## config.mk

```make
export PLATFORM = asap7
export DESIGN_NAME = mem_access_stage
export DESIGN_NICKNAME = d
export VERILOG_FILES = /design/src/rtl/mips_pkg.sv /design/src/rtl/mem_wb_reg.sv /design/src/rtl/mem_access_stage.sv
export SDC_FILE = /design/constraint.sdc
export NUM_CORES = 1
export LEC_CHECK = 0
export BUFFER_PORTS_ARGS = -buffer_cell BUFx2_ASAP7_75t_R
export CAP_MARGIN = 30
export CORE_UTILIZATION = 43
export CORNER = BC
export CTS_CLUSTER_SIZE = 16
export DETAILED_ROUTE_END_ITERATION = 8
export PLACE_DENSITY_LB_ADDON = 0.15
export SYNTH_ARGS = -nofsm -noshare
export SYNTH_HDL_FRONTEND = slang
export SYNTH_HIERARCHICAL = 1
export SYNTH_MINIMUM_KEEP_SIZE = 0
export SYNTH_SLANG_ARGS = --single-unit
```

## constraint.sdc

```tcl
# times in ps, capacitances in fF
create_clock -name clk -period 220 [get_ports clk]
set_input_delay 11 -clock clk [delete_from_list [all_inputs] [get_ports clk]]
set_output_delay 11 -clock clk [all_outputs]
set_load 10 [all_outputs]
```

## src/rtl/mips_pkg.sv

```systemverilog
// Shared types and constants for the MIPS memory-access stage.
package mips_pkg;

  typedef enum logic {
    IDLE = 1'b0,
    WAIT = 1'b1
  } mem_state_t;

  localparam int          ACK_TIMEOUT_DEFAULT = 16;
  localparam logic [31:0] WORD_ALIGN_MASK     = 32'h0000_0003;

endpackage

```

## src/rtl/mem_wb_reg.sv

```systemverilog
// MEM->WB pipeline register: loads the retiring instruction, inserts a bubble
// while the stage stalls, and converts an errored access into a killed write.
module mem_wb_reg (
  input  logic        clk,
  input  logic        reset,
  input  logic        stall,
  input  logic        err,
  input  logic        reg_write_in,
  input  logic        mem_to_reg_in,
  input  logic [31:0] alu_out_in,
  input  logic [31:0] read_data_in,
  input  logic [4:0]  write_reg_in,
  output logic        reg_write_w,
  output logic        mem_to_reg_w,
  output logic [31:0] alu_out_w,
  output logic [31:0] read_data_w,
  output logic [4:0]  write_reg_w,
  output logic        mem_err_w
);

  logic        reg_write_d,  reg_write_q;
  logic        mem_to_reg_d, mem_to_reg_q;
  logic [31:0] alu_out_d,    alu_out_q;
  logic [31:0] read_data_d,  read_data_q;
  logic [4:0]  write_reg_d,  write_reg_q;
  logic        mem_err_d,    mem_err_q;

  always_comb begin
    // NOTE: every _d gets a default before any branch, so no path can infer a latch.
    reg_write_d  = 1'b0;
    mem_to_reg_d = 1'b0;
    mem_err_d    = 1'b0;
    alu_out_d    = alu_out_q;
    read_data_d  = read_data_q;
    write_reg_d  = write_reg_q;
    if (!stall) begin
      alu_out_d   = alu_out_in;
      read_data_d = read_data_in;
      write_reg_d = write_reg_in;
      if (err) begin
        mem_err_d = 1'b1;
      end else begin
        reg_write_d  = reg_write_in;
        mem_to_reg_d = mem_to_reg_in;
      end
    end
  end

  // NOTE: sequential state uses non-blocking assignments; the register is small flops, so it is reset.
  always_ff @(posedge clk or posedge reset) begin
    if (reset) begin
      reg_write_q  <= 1'b0;
      mem_to_reg_q <= 1'b0;
      alu_out_q    <= '0;
      read_data_q  <= '0;
      write_reg_q  <= '0;
      mem_err_q    <= 1'b0;
    end else begin
      reg_write_q  <= reg_write_d;
      mem_to_reg_q <= mem_to_reg_d;
      alu_out_q    <= alu_out_d;
      read_data_q  <= read_data_d;
      write_reg_q  <= write_reg_d;
      mem_err_q    <= mem_err_d;
    end
  end

  assign reg_write_w  = reg_write_q;
  assign mem_to_reg_w = mem_to_reg_q;
  assign alu_out_w    = alu_out_q;
  assign read_data_w  = read_data_q;
  assign write_reg_w  = write_reg_q;
  assign mem_err_w    = mem_err_q;

endmodule

```

## src/rtl/mem_access_stage.sv

```systemverilog
// MIPS MEM stage: data-memory handshake FSM with ack timeout and MEM->WB register.
// Optional MEM_ALIGN_CHECK_EN rejects word-misaligned accesses without touching memory.
module mem_access_stage
  import mips_pkg::*;
#(
  parameter int ACK_TIMEOUT = ACK_TIMEOUT_DEFAULT
) (
  input  logic        clk,
  input  logic        reset,
  input  logic        reg_write_m,
  input  logic        mem_to_reg_m,
  input  logic        mem_write_m,
  input  logic        branch_m,
  input  logic        zero_m,
  input  logic [31:0] alu_out_m,
  input  logic [31:0] write_data_m,
  input  logic [4:0]  write_reg_m,
  output logic        dmem_req,
  output logic        dmem_we,
  output logic [31:0] dmem_addr,
  output logic [31:0] dmem_wdata,
  input  logic        dmem_ack,
  input  logic [31:0] dmem_rdata,
  output logic        stall_m,
  output logic        pc_src_m,
  output logic        reg_write_w,
  output logic        mem_to_reg_w,
  output logic [31:0] read_data_w,
  output logic [31:0] alu_out_w,
  output logic [4:0]  write_reg_w,
  output logic        mem_err_w
);

  localparam logic [7:0] CNT_LAST = 8'(ACK_TIMEOUT - 1);

  mem_state_t  state_d, state_q;
  logic [7:0]  cnt_d, cnt_q;
  logic        access_pending, misaligned, mem_go, is_load, timeout, stall;
  logic [31:0] rdata_in;

  always_comb begin
    access_pending = mem_write_m | mem_to_reg_m;
`ifdef MEM_ALIGN_CHECK_EN
    misaligned = access_pending & (|(alu_out_m & WORD_ALIGN_MASK));
`else
    misaligned = 1'b0;
`endif
    mem_go   = access_pending & ~misaligned;
    is_load  = mem_go & mem_to_reg_m & ~mem_write_m;
    timeout  = (state_q == WAIT) && (cnt_q == CNT_LAST);
    stall    = mem_go & ~dmem_ack & ~timeout;
    rdata_in = (is_load && dmem_ack) ? dmem_rdata : 32'h0;

    // The counter holds the number of cycles the access has already waited,
    // so the IDLE cycle counts as the first one and timeout hits after ACK_TIMEOUT.
    state_d = state_q;
    cnt_d   = 8'd0;
    case (state_q)
      IDLE: begin
        if (stall) begin
          state_d = WAIT;
          cnt_d   = 8'd1;
        end
      end
      WAIT: begin
        if (!stall) state_d = IDLE;
        else        cnt_d   = cnt_q + 8'd1;
      end
      default: state_d = IDLE;
    endcase
  end

  always_ff @(posedge clk or posedge reset) begin
    if (reset) begin
      state_q <= IDLE;
      cnt_q   <= 8'd0;
    end else begin
      state_q <= state_d;
      cnt_q   <= cnt_d;
    end
  end

  // Reset gates the request so an abandoned access drops off the bus at once.
  assign dmem_req   = mem_go & ~reset;
  assign dmem_we    = mem_go & mem_write_m & ~reset;
  assign dmem_addr  = alu_out_m;
  assign dmem_wdata = write_data_m;
  assign stall_m    = stall & ~reset;
  assign pc_src_m   = branch_m & zero_m;

  mem_wb_reg u_mem_wb_reg (
    .clk          (clk),
    .reset        (reset),
    .stall        (stall),
    .err          (timeout | misaligned),
    .reg_write_in (reg_write_m),
    .mem_to_reg_in(mem_to_reg_m),
    .alu_out_in   (alu_out_m),
    .read_data_in (rdata_in),
    .write_reg_in (write_reg_m),
    .reg_write_w  (reg_write_w),
    .mem_to_reg_w (mem_to_reg_w),
    .alu_out_w    (alu_out_w),
    .read_data_w  (read_data_w),
    .write_reg_w  (write_reg_w),
    .mem_err_w    (mem_err_w)
  );

endmodule

```

== After elaboration in Yosys (flattened, before gate mapping) ==
Cells that the tools add are included.
Word-level totals
  register bits after elaboration: 81
  output and inout port bits: 140
Operators by class
  multiplexer cells: 11
  add/subtract/negate cells: 1
  bitwise logic cells: 15
  eq/ne operators: 1
  reductions and logical operators: 2
Operators with widths (count)
  32-bit 2-to-1 mux: 1
  8-bit one-hot mux with 2 select lines: 1
  1-bit bitwise AND: 9
  8-bit by 1-bit adder with 8-bit output (second input constant): 1
  8-bit by 4-bit equality test with 1-bit output (second input constant): 1
  1-bit 2-to-1 mux: 8
  8-bit 2-to-1 mux: 1
  1-bit NOT: 5
  1-bit logical AND: 2
  1-bit bitwise OR: 1

== Logic depth before layout (Yosys ltp) ==
Gate-level depths: netlist of the first run.
  depth after elaboration: 6
  gate-level depth with buffers: 10
  mapped depth without buffers: 5

== By module ==
The synthesis of the first run kept the hierarchy.
By module, submodules not included
  mem_wb_reg: area each 46.321 sq um, sequential area each 27.294 sq um, cells each 305, instances 1
  mem_access_stage: area each 15.134 sq um, sequential area each 3.412 sq um, cells each 149, instances 1

== Worst setup path after synthesis of the first run ==
OpenSTA, ideal clock, no wires.
  kind: register to register
  start point: register cnt_q[5]
  end point: register u_mem_wb_reg.alu_out_q[26] (netlist: u_mem_wb_reg/alu_out_w[26])
  setup slack: 2.6 ps
  stages on the path, launching flop included: 10
  data arrival time: 202.8 ps
  path through: DFFASRHQNx1 -> AND4x1 -> AND4x1 -> BUFx2 -> NOR3x1 -> BUFx6f -> BUFx12f -> BUFx12f -> NAND2x1 -> OA21x2
Between the ends
  longest elaborated chain between the ends: 4
RTL lines
  start: declaration: line mem_access_stage.sv:37  | logic [7:0] cnt_d, cnt_q;
  start signal: assignment: line mem_access_stage.sv:79  | cnt_q <= cnt_d;
  8-bit by 4-bit equality test with 1-bit output: line mem_access_stage.sv:50  | timeout = (state_q == WAIT) && (cnt_q == CNT_LAST);
  1-bit logical AND: line mem_access_stage.sv:50
  named net timeout: line mem_access_stage.sv:38  | logic access_pending, misaligned, mem_go, is_load, timeout, stall;
  1-bit NOT: line mem_access_stage.sv:51  | stall = mem_go & ~dmem_ack & ~timeout;
  1-bit bitwise AND: line mem_access_stage.sv:51
  named net stall: line mem_access_stage.sv:38
  end signal: assignment: line mem_wb_reg.sv:61  | alu_out_q <= alu_out_d;
  end: declaration: line mem_wb_reg.sv:23  | logic [31:0] alu_out_d, alu_out_q;
The timed path passes the listed nets, and every way through them passes these cells.
A chain may end at the register's enable or synchronous reset.

== Worst setup path in the final report of the first run ==
  start point: register cnt_q[4]
  end point: register u_mem_wb_reg.alu_out_q[18] (netlist: u_mem_wb_reg/alu_out_w[18])
Between the ends
  longest elaborated chain between the ends: 4
RTL lines (line)
  8-bit by 4-bit equality test with 1-bit output: mem_access_stage.sv:50
  1-bit logical AND: mem_access_stage.sv:50
  1-bit NOT: mem_access_stage.sv:51
  1-bit bitwise AND: mem_access_stage.sv:51
  named net stall: mem_access_stage.sv:38
The timed path passes the listed nets, and every way through them passes these cells.

==> results.txt, run 1 <==
Status: finished clean
Req. time, crit path: 254 ps
DR WL/cell: 1.60 µm
Diodes inserted: 0
Top cells by count, synth: 81 x DFFASRHQNx1, 78 x INVx1, 70 x NAND2x1, 70 x OA21x2, 69 x BUFx2
Vias in the first global route: 5077
Area leader, netlist: DFFASRHQNx1
Compound-cell area share of the yosys netlist: 0.126
YS warnings: 33
TritonRoute pass-1 iters: 4
Final core occ: 0.655
Worst-path maximum fanout: 25
Syn Area/Cell: 0.135 µm²
Vias: 5102
TritonCTS clock tree: done
Placed cell area: 75.2 µm²
Synth Instances: 454
Sequential share of the synthesized area: 0.500
Largest net degree at the start of global routing: 43
Max Slew Vio Count: 0
Starting density of the core: 0.446
Initial drt markers: 52
Rel. slew slack: 0.793
Nets: 949
Hold crit path type: in -> reg
Worst IR Drop VDD: 5550 µV
Non-Filler Cell Area, Final: 90.3 µm²
Overall Global Routing Usage: 0.0917
Root buffer cell: BUFx4
Cell row count: 43
Total CTS buffers: 9
Detailed Route WL: 1490 µm
Most frequent cell after synthesis: DFFASRHQNx1
Yosys top cell area share: 0.500
Clk sinks: 81
Leakage dissipation: 45.5 nW
Fill count: 705
Pwr dens: 15800 mW/mm²
Setup WS pre-CTS: 5.05 ps
WP data arrival: 247 ps
Synth Register Bits: 81
Simple-Gate Fraction of Synth Area: 0.189
Final setup viols: 0
First-pass GRT wire length: 2310 µm
Largest family of logic cells by synthesized area: simple AND/OR/NAND/NOR gates
Core area: 138 µm²
CTS max path bufs: 2
Least-Margin Pin Slew: 66.3 ps
Dpl hpwl: 986 µm
Highest Clock Rate: 4690 MHz
Footprint of the multi-input gates: 20.0 µm²
Chip width: 14.0 µm
XOR/XNOR Fraction of Synth Area: 0.00783
Synth unique cells: 22
DRC viols: 0
Crit. End Element: flip-flop
Setup crit start kind: flip-flop
Vias/cell: 5.49
Top post-synthesis cells by area: DFFASRHQNx1 50%, OA21x2 12%, NAND2x1 10%, BUFx2 8.2%, AND2x2 5.6%
Main synth FF type: DFFASRHQNx1
Final hold violations: 0
Antenna-violating nets left: 0
PortBufs: 184
Setup ws final: 6.96 ps
Critical path type: reg -> reg
Min Tclk post-route: 213 ps
Final period util: 0.968
Hold Slack: 2.65 ps
I/O pins: 249
Adder-Cell Fraction of Synth Area: 0
Die height: 14.0 µm
Syn-to-layout area delta: 46.9%
# H-tree levels: 3
RSZ-0062 raised after global routing: yes
Ys async rst share: 1.00
Synthesized area: 61.5 µm²
Max_cap viols: 0
Clock Pin Slew Worst Setup and Hold Paths: 18 ps
FF+latch area: 30.7 µm²
Placer Congestion: 0.554
DIE AREA: 195 µm²
Worst skew pair latency: 47 ps
Grt ovf: 0
Worst-case clock skew: 2.67 ps
Share of layout cells above drive strength 1: 0.611
[per-layer routing]
layer | wire, µm | part of all wire | global-route usage
M7 | 0 | 0 | 0
M6 | 1 | 0.00067 | 0.00163
M5 | 114 | 0.076 | 0.0513
M4 | 174 | 0.12 | 0.0404
M3 | 702 | 0.47 | 0.183
M2 | 500 | 0.34 | 0.177
[path summary, 6_finish.rpt]
kind                       slack [ps]                 startpoint  cells past startpoint                            to
max                                 7                   cnt_q[4]                      6    u_mem_wb_reg/alu_out_w[18]
min reg2reg                        47  u_mem_wb_reg/alu_out_w[4]                      2     u_mem_wb_reg/alu_out_w[4]
min in group asynchronous           4                      reset                      4    u_mem_wb_reg/alu_out_w[23]
min                                 3             dmem_rdata[25]                      4  u_mem_wb_reg/read_data_w[25]
max in group asynchronous         149                      reset                      5     u_mem_wb_reg/alu_out_w[4]
max reg2reg                         7                   cnt_q[4]                      6    u_mem_wb_reg/alu_out_w[18]
[cell usage in the layout, fill, tap and decap left out, types with 3 or more instances in the layout]
cell         count
AND2x2          39
AND3x1           3
BUFx2          363
BUFx3           12
BUFx4            9
BUFx6f           4
DFFASRHQNx1     81
INVx1           77
NAND2x1         70
NOR2x1           7
OA21x2          70
OAI21x1          3
OR3x1            3
TIEHIx1         81
XOR2x2           3
[cell families (layout without fill, tap and decap cells)]
family                    Yosys count  after routing
DFF                                81             81
AOI/OAI and AO/OA                  75             75
buffers and inverters             163            474
xor gates and xnor gates            3              3
other                               2             81
and+or+nand+nor                   130            130
[metrics by stage]
stage               setup TNS (ps)  total power, mW  std cells
global placement                 0             1.01        734
detailed placement               0             1.01        734
finish                           0             1.43        930
floorplan                        0            0.970        533
CTS                              0             1.42        900
global route                 -1.22             1.47        930
[flip-flops by register name, indices dropped and copies added (netlist names)]
register,flops
u_mem_wb_reg/mem_err_w,1
u_mem_wb_reg/mem_to_reg_w,1
u_mem_wb_reg/write_reg_w,5
u_mem_wb_reg/read_data_w,32
u_mem_wb_reg/alu_out_w,32
u_mem_wb_reg/reg_write_w,1
state_q,1
cnt_q,8
[area by class of cell]
| type | instances | share of cell area |
|---|---|---|
| sequential | 81 | 0.340 |
| timing repair buffer | 381 | 0.315 |
| multi-input combinational | 208 | 0.221 |
| tie | 81 | 0.0392 |
| inverter | 78 | 0.0380 |
| tap | 86 | 0.0278 |
| clock buffer | 11 | 0.0147 |
| clock inverter | 4 | 0.00355 |
[power by group]
group | total, mW | switching (mW) | internal, mW
clock | 0.353 | 0.194 | 0.159
combinational | 0.560 | 0.353 | 0.208
sequential | 0.515 | 0.0351 | 0.480
total | 1.43 | 0.582 | 0.846
[worst max-delay path, cell delays in order (launching register included)]
cell         delay (ps)
DFFASRHQNx1          47
AND4x1               27
AND4x2               31
NOR3x2               21
BUFx4f               32
NAND2x1              17
OA21x2               17
[repair_timing]
item,CTS,global route
setup buffers,0,1
hold buffers,151,29
gates resized for setup,1,6
setup endpoints to repair,1,49
endpoints found under the hold margin,100,29
pin swaps,0,2
Note: power is estimated with default switching activity, not from simulation.
==> inputs of run 2 (changes only) <==
==> constraint.sdc (replaced) <==
# times in ps, capacitances in fF
create_clock -name clk -period 220 [get_ports clk]
set_input_delay 22 -clock clk [delete_from_list [all_inputs] [get_ports clk]]
set_output_delay 22 -clock clk [all_outputs]
set_load 10 [all_outputs]
==> run 2 against run 1 <==
Compared with the run above:
- routed wire length fell by 9.5%
- global-route usage is 0.72 points lower
- register-to-register slack lost 3 ps
- hold slack worse by 0.23 ps
- via count shrank 6.1%
- count of clock-buffer cells in the layout rose by 2
==> results.txt, run 2 (same netlist as run 1, synthesis figures left out) <==
TritonCTS clock tree: done (unchanged)
I/O pins: 249 (unchanged)
Chip width: 14.0 µm (unchanged)
Largest net degree at the start of global routing: 43 (unchanged)
Req. time, crit path: 253 ps (was 254 ps)
DRC viols: 0 (unchanged)
Die height: 14.0 µm (unchanged)
Core area: 138 µm² (unchanged)
Total CTS buffers: 9 (unchanged)
Antenna-violating nets left: 0 (unchanged)
Share of layout cells above drive strength 1: 0.580 (was 0.611)
First-pass GRT wire length: 2150 µm (was 2310 µm)
Max_cap viols: 0 (unchanged)
Setup ws final: 3.52 ps (was 6.96 ps)
# H-tree levels: 3 (unchanged)
Least-Margin Pin Slew: 124 ps (was 66.3 ps)
Syn-to-layout area delta: 39.5% (was 46.9%)
Leakage dissipation: 43.3 nW (was 45.5 nW)
Placer Congestion: 0.553 (was 0.554)
WP data arrival: 250 ps (was 247 ps)
Clk sinks: 81 (unchanged)
Max Slew Vio Count: 0 (unchanged)
Starting density of the core: 0.446 (unchanged)
Vias in the first global route: 4735 (was 5077)
Worst-path maximum fanout: 42 (was 25)
Detailed Route WL: 1350 µm (was 1490 µm)
Grt ovf: 0 (unchanged)
M2 WL: 461 µm (was 500 µm)
Most frequent cells in the layout: 293 x BUFx2, 81 x DFFASRHQNx1, 81 x TIEHIx1, 77 x INVx1 (was 363 x BUFx2, 81 x DFFASRHQNx1, 81 x TIEHIx1, 77 x INVx1)
Highest Clock Rate: 4620 MHz (was 4690 MHz)
Critical path type: reg -> reg (unchanged)
Final core occ: 0.622 (was 0.655)
CTS max path bufs: 2 (unchanged)
TritonRoute pass-1 iters: 4 (unchanged)
Crit. End Element: flip-flop (unchanged)
Nets: 882 (was 949)
Worst IR Drop VDD: 5330 µV (was 5550 µV)
Dpl hpwl: 985 µm (was 986 µm)
Pwr dens: 16800 mW/mm² (was 15800 mW/mm²)
Leading cell type in the layout, fill and taps excluded: BUFx2 (unchanged)
Diodes inserted: 0 (unchanged)
Hold crit path type: in -> reg (unchanged)
Rel. slew slack: 0.612 (was 0.793)
Worst-case clock skew: 2.86 ps (was 2.67 ps)
Min Tclk post-route: 216 ps (was 213 ps)
Vias/cell: 5.55 (was 5.49)
Final setup viols: 0 (unchanged)
PortBufs: 184 (unchanged)
DIE AREA: 195 µm² (unchanged)
Non-Filler Cell Area, Final: 85.8 µm² (was 90.3 µm²)
Cell row count: 43 (unchanged)
M4 routed WL: 158 µm (was 174 µm)
Initial drt markers: 76 (was 52)
M3 WL: 623 µm (was 702 µm)
Final hold violations: 0 (unchanged)
Setup WS pre-CTS: 6.84 ps (was 5.05 ps)
Worst skew pair latency: 47 ps (about the same)
Vias: 4793 (was 5102)
Placed cell area: 75.2 µm² (unchanged)
DR WL/cell: 1.56 µm (was 1.60 µm)
Setup crit start kind: flip-flop (unchanged)
RSZ-0062 raised after global routing: yes (unchanged)
Overall Global Routing Usage: 0.0844 (was 0.0917)
Status: finished clean (unchanged)
Setup TNS: 0 ps (unchanged)
Hold Slack: 2.41 ps (was 2.65 ps)
Root buffer cell: BUFx4 (unchanged)
Final period util: 0.984 (was 0.968)
Clock Pin Slew Worst Setup and Hold Paths: 18 ps (about the same)
[run 2: cell count changes in the layout (fill, tap and decap cells not counted), sizes merged]
cell  previous run  this run
BUF            392       327
INV             82        81
[run 2: worst paths after layout]
check | startpoint | cells after the start | slack [ps] | end
max | cnt_q[5] | 6 | 4 | u_mem_wb_reg/alu_out_w[27]
min | alu_out_m[4] | 3 | 2 | u_mem_wb_reg/alu_out_w[4]
max reg2reg | cnt_q[5] | 6 | 4 | u_mem_wb_reg/alu_out_w[27]
min reg2reg | u_mem_wb_reg/read_data_w[7] | 2 | 47 | u_mem_wb_reg/read_data_w[7]
max in group asynchronous | reset | 4 | 131 | u_mem_wb_reg/alu_out_w[16]
min in group asynchronous | reset | 3 | 4 | cnt_q[5]
[run 2: routing by layer]
layer | track usage | up-vias | part of all wire
M6 | 0.00163 | 0 | 0.00074
M4 | 0.0357 | 160 | 0.12
M1 | - | 1851 | -
M3 | 0.157 | 315 | 0.46
M2 | 0.176 | 2457 | 0.34
M5 | 0.0488 | 10 | 0.078
M7 | 0 | - | 0
[run 2: layout make-up]
type | count | area, µm²
Tie cell | 81 | 3.54
Fill cell | 728 | 52.2
Inverter | 78 | 3.43
Sequential cell | 81 | 30.7
Clock inverter | 3 | 0.233
Tap cell | 86 | 2.51
Timing Repair Buffer | 314 | 23.6
Clock buffer | 13 | 1.69
Multi-Input combinational cell | 208 | 20.0
[run 2: critical path, stage by stage (launching register included)]
cell and delay [ps]:
DFFASRHQNx1 45, AND4x1 26, AND4x2 33, NOR3x2 19, BUFx10 30, NAND2x1 19
OA21x2 18
[run 2: through the flow]
step	instances	power, mW
floorplan	533	0.970
global placement	734	1.01
detailed placement	734	1.01
CTS	850	1.44
global route	864	1.48
finish	864	1.44
[run 2: report_power, final]
| group | internal, mW | switching [mW] | leakage [nW] | total, mW |
|---|---|---|---|---|
| clock | 0.202 | 0.192 | 1.58 | 0.394 |
| sequential | 0.480 | 0.0348 | 9.35 | 0.514 |
| combinational | 0.187 | 0.343 | 32.4 | 0.529 |
[run 2: repair_timing]
action | in CTS | in global routing
setup endpoints to repair | 1 | 2
setup buffers | 1 | 4
pin swaps | 1 | 2
hold buffers | 99 | 10
gates resized for setup | 4 | 3
hold endpoints to repair | 71 | 10
==> inputs of run 3 (changes only) <==
- ABC_AREA: unset -> 1
- CORE_UTILIZATION: 43 -> 45
- HOLD_SLACK_MARGIN: unset -> 5.0
==> run 3 against run 2 <==
Compared with the run above:
- sequential share of layout area decreased by 4.9 points
- combinational power rose by 19%
- non-clock buffer count grew 11
- routed wire length is 5.8% higher
- via count grew 5.8%
- the flow now finishes with violations (setup timing)
- fmax is 3.1% lower
- cell count is 11% higher
- flip-flop and latch count unchanged
- sequential power decreased by 1%
- area after synthesis increased by 20%
- clock power hardly changed
- register-to-register slack worse by 7 ps
==> results.txt, run 3 <==
Clock Pin Slew Worst Setup and Hold Paths: 18 ps (about the same)
Hold Path Sink: u_mem_wb_reg/reg_write_w (was u_mem_wb_reg/alu_out_w[4])
Cell row count: 47 (was 43)
Crit path launch: cnt_q[1] (was cnt_q[5])
Worst-case clock skew: 2.46 ps (was 2.86 ps)
Footprint of the multi-input gates: 31.7 µm² (was 20.0 µm²)
Failing checks: setup timing
Vias/cell: 5.29 (was 5.55)
Crit path max-delay family: simple AND/OR/NAND/NOR gates (unchanged)
Highest Clock Rate: 4480 MHz (was 4620 MHz)
RR Startpoint: cnt_q[1] (was cnt_q[5])
RSZ-0062 raised after global routing: yes (unchanged)
CTS max path bufs: 2 (unchanged)
Buffers plus inverters on the worst setup path: 2 (was 1)
Core area: 162 µm² (was 138 µm²)
Hold crit path type: in -> reg (unchanged)
Share of layout cells above drive strength 1: 0.627 (was 0.580)
Non-Filler Cell Area, Final: 99.4 µm² (was 85.8 µm²)
Vias in the first global route: 5285 (was 4735)
Most frequent cells in the layout: 297 x BUFx2, 88 x NOR2x2, 83 x INVx1, 83 x AND2x2 (was 293 x BUFx2, 81 x DFFASRHQNx1, 81 x TIEHIx1, 77 x INVx1)
Crit Reg-Reg Endpoint: u_mem_wb_reg/read_data_w[10] (was u_mem_wb_reg/alu_out_w[27])
Status: finished, violations left (was finished clean)
Area leader, netlist: DFFASRHQNx1 (unchanged)
Synth unique cells: 20 (was 22)
Worst skew pair latency: 47 ps (about the same)
Worst-path maximum fanout: 51 (was 42)
DIE AREA: 220 µm² (was 195 µm²)
Min Tclk post-route: 223 ps (was 216 ps)
Die height: 14.8 µm (was 14.0 µm)
First-pass GRT wire length: 2320 µm (was 2150 µm)
Leading cell type in the layout, fill and taps excluded: BUFx2 (unchanged)
# H-tree levels: 3 (unchanged)
R2r worst-path depth: 8 (was 6)
Crit path top cell by count: NOR2x2
Setup ws final: -3.45 ps (was 3.52 ps)
Total CTS buffers: 9 (unchanged)
DR WL/cell: 1.49 µm (was 1.56 µm)
Starting density of the core: 0.457 (was 0.446)
Leakage dissipation: 56.2 nW (was 43.3 nW)
Setup WS pre-CTS: 15.8 ps (was 6.84 ps)
Detailed Route WL: 1430 µm (was 1350 µm)
I/O pins: 249 (unchanged)
Antenna-violating nets left: 0 (unchanged)
Setup TNS: -22.6 ps (was 0 ps)
Final hold violations: 0 (unchanged)
Chip width: 14.8 µm (was 14.0 µm)
Synthesized area: 73.9 µm² (was 61.5 µm²)
Diodes inserted: 0 (unchanged)
Least-Margin Pin Slew: 111 ps (was 124 ps)
Synth Instances: 528 (was 454)
Hold Path Stages: 5 (was 3)
Worst Hold Launch: reg_write_m (was alu_out_m[4])
Req. time, crit path: 255 ps (was 253 ps)
Register-to-register path setup slack: -3 ps (was 4 ps)
Top post-synthesis cells by area: DFFASRHQNx1 42%, NOR2x2 17%, AND2x2 9.9%, NOR2x1 7.5%, BUFx2 7.1% (was DFFASRHQNx1 50%, OA21x2 12%, NAND2x1 10%, BUFx2 8.2%, AND2x2 5.6%)
Placer Congestion: 0.539 (was 0.553)
Vias: 5071 (was 4793)
Top cells by count, synth: 87 x NOR2x2, 84 x AND2x2, 84 x INVx1 (was 81 x DFFASRHQNx1, 78 x INVx1, 70 x NAND2x1, 70 x OA21x2, 69 x BUFx2)
CP Cell Sequence: NOR2x2, NAND2x2, NOR2x2, AOI21x1, BUFx3, BUFx24, NOR2x1, NOR2x2 (was AND4x1, AND4x2, NOR3x2, BUFx10, NAND2x1, OA21x2)
PortBufs: 184 (unchanged)
Crit path largest cell delay: 49 ps (was 45 ps)
YS warnings: 33 (unchanged)
Synth Register Bits: 81 (unchanged)
Max Slew Vio Count: 0 (unchanged)
Final setup viols: 10 (was 0)
TritonCTS clock tree: done (unchanged)
DRC viols: 0 (unchanged)
Most frequent cell after synthesis: NOR2x2 (was DFFASRHQNx1)
Grt ovf: 0 (unchanged)
Yosys top cell area share: 0.415 (was 0.500)
Worst-path cell with the longest stage delay: DFFASRHQNx1 (unchanged)
Fill count: 826 (was 728)
Final period util: 1.02 (was 0.984)
Initial drt markers: 86 (was 76)
Rel. slew slack: 0.653 (was 0.612)
Overall Global Routing Usage: 0.0829 (was 0.0844)
FF+latch area: 30.7 µm² (unchanged)
Placed cell area: 87.9 µm² (was 75.2 µm²)
Ys async rst share: 1.00 (unchanged)
Sequential share of the synthesized area: 0.415 (was 0.500)
Crit. End Element: flip-flop (unchanged)
Syn Area/Cell: 0.140 µm² (was 0.135 µm²)
Max_cap viols: 0 (unchanged)
Main synth FF type: DFFASRHQNx1 (unchanged)
Dpl hpwl: 1080 µm (was 985 µm)
Critical path type: reg -> reg (unchanged)
TritonRoute pass-1 iters: 4 (unchanged)
Setup crit start kind: flip-flop (unchanged)
Worst IR Drop VDD: 4730 µV (was 5330 µV)
Pwr dens: 15400 mW/mm² (was 16800 mW/mm²)
Clk sinks: 81 (unchanged)
Largest net degree at the start of global routing: 52 (was 43)
Design Power: 1.53 mW (was 1.44 mW)
Syn-to-layout area delta: 34.4% (was 39.5%)
Nets: 970 (was 882)
WP data arrival: 258 ps (was 250 ps)
Root buffer cell: BUFx4 (unchanged)
==> run 3: changes by cell type in the layout (fill, tap and decap cells not counted), moves of 4 or more <==
cell / delta
OA21x2: -68
BUFx2: +4
NOR2x1: +56
NOR2x2: +87
AND2x2: +44
INVx1: +6
AND2x4: +21
NAND2x1: -65
==> run 3: repair_timing <==
| item | 4_1_cts | 5_1_grt |
|---|---|---|
| hold buffers | 112 | 1 |
| setup buffers | 9 | 3 |
| endpoints found under the hold margin | 105 | 1 |
| gates resized for setup | 3 | 3 |
| pin swaps | 3 | 2 |
| endpoints found under the setup margin | 1 | 6 |
==> run 3: worst max-delay path by stage <==
| stage | to | slack (ps) | cells after the start |
|---|---|---|---|
| final | u_mem_wb_reg/read_data_w[10] | -3 | 8 |
| after global routing | stall_m | -2 | 7 |
| after CTS | stall_m | 2 | 7 |
| after detailed placement | u_mem_wb_reg/read_data_w[14] | 16 | 8 |
| after global placement | u_mem_wb_reg/read_data_w[6] | 19 | 8 |
| after floorplan | u_mem_wb_reg/read_data_w[16] | 16 | 8 |
==> run 3: metal layers <==
| layer | wire length [µm] | vias up | part of all wire | track usage |
|---|---|---|---|---|
| M7 | 0 | - | 0 | 0 |
| M4 | 132 | 177 | 0.092 | 0.0288 |
| M2 | 469 | 2599 | 0.33 | 0.162 |
| M3 | 708 | 271 | 0.50 | 0.173 |
| M6 | 2 | 0 | 0.0014 | 0.00149 |
| M5 | 116 | 8 | 0.081 | 0.0415 |
| M1 | - | 2016 | - | - |
==> run 3: worst register-to-register path: stages, from the launching register on <==
cell and delay, ps:
DFFASRHQNx1 49, NOR2x2 15, NAND2x2 12, NOR2x2 9, AOI21x1 15, BUFx3 17
BUFx24 20, NOR2x1 63, NOR2x2 10
==> run 3: stage by stage <==
step | utilization | std cells | hold WS, ps
after detailed placement | 0.544 | 819 | 38.2
final | 0.614 | 959 | 9.82
after CTS | 0.611 | 955 | 6.39
after global routing | 0.614 | 959 | 7.50
after floorplan | - | 607 | 20.4
after global placement | 0.544 | 819 | 37.9
==> run 3: power breakdown <==
group	internal, mW	leakage [nW]	switching [mW]
logic	0.231	45.4	0.401
clock network	0.207	1.54	0.185
registers	0.480	9.35	0.0297
total	0.918	56.2	0.616
==> run 3: logic make-up (layout without fill, tap and decap cells) <==
kind of cell | Yosys count | count (layout) | share of synthesized area
other cells | 2 | 81 | 0.00118
flops | 81 | 81 | 0.415
simple gates | 266 | 266 | 0.405
xor+xnor | 5 | 5 | 0.0108
compound gates | 8 | 8 | 0.0118
buf+inv | 166 | 424 | 0.156
==> run 3: layout make-up <==
cell class | count | share of cell area
tap | 94 | 0.0276
tie | 81 | 0.0357
multi-input combinational | 279 | 0.319
clock buffer | 14 | 0.0182
inverter | 84 | 0.0371
timing repair buffer | 325 | 0.253
clock inverter | 1 | 0.000734
sequential | 81 | 0.309
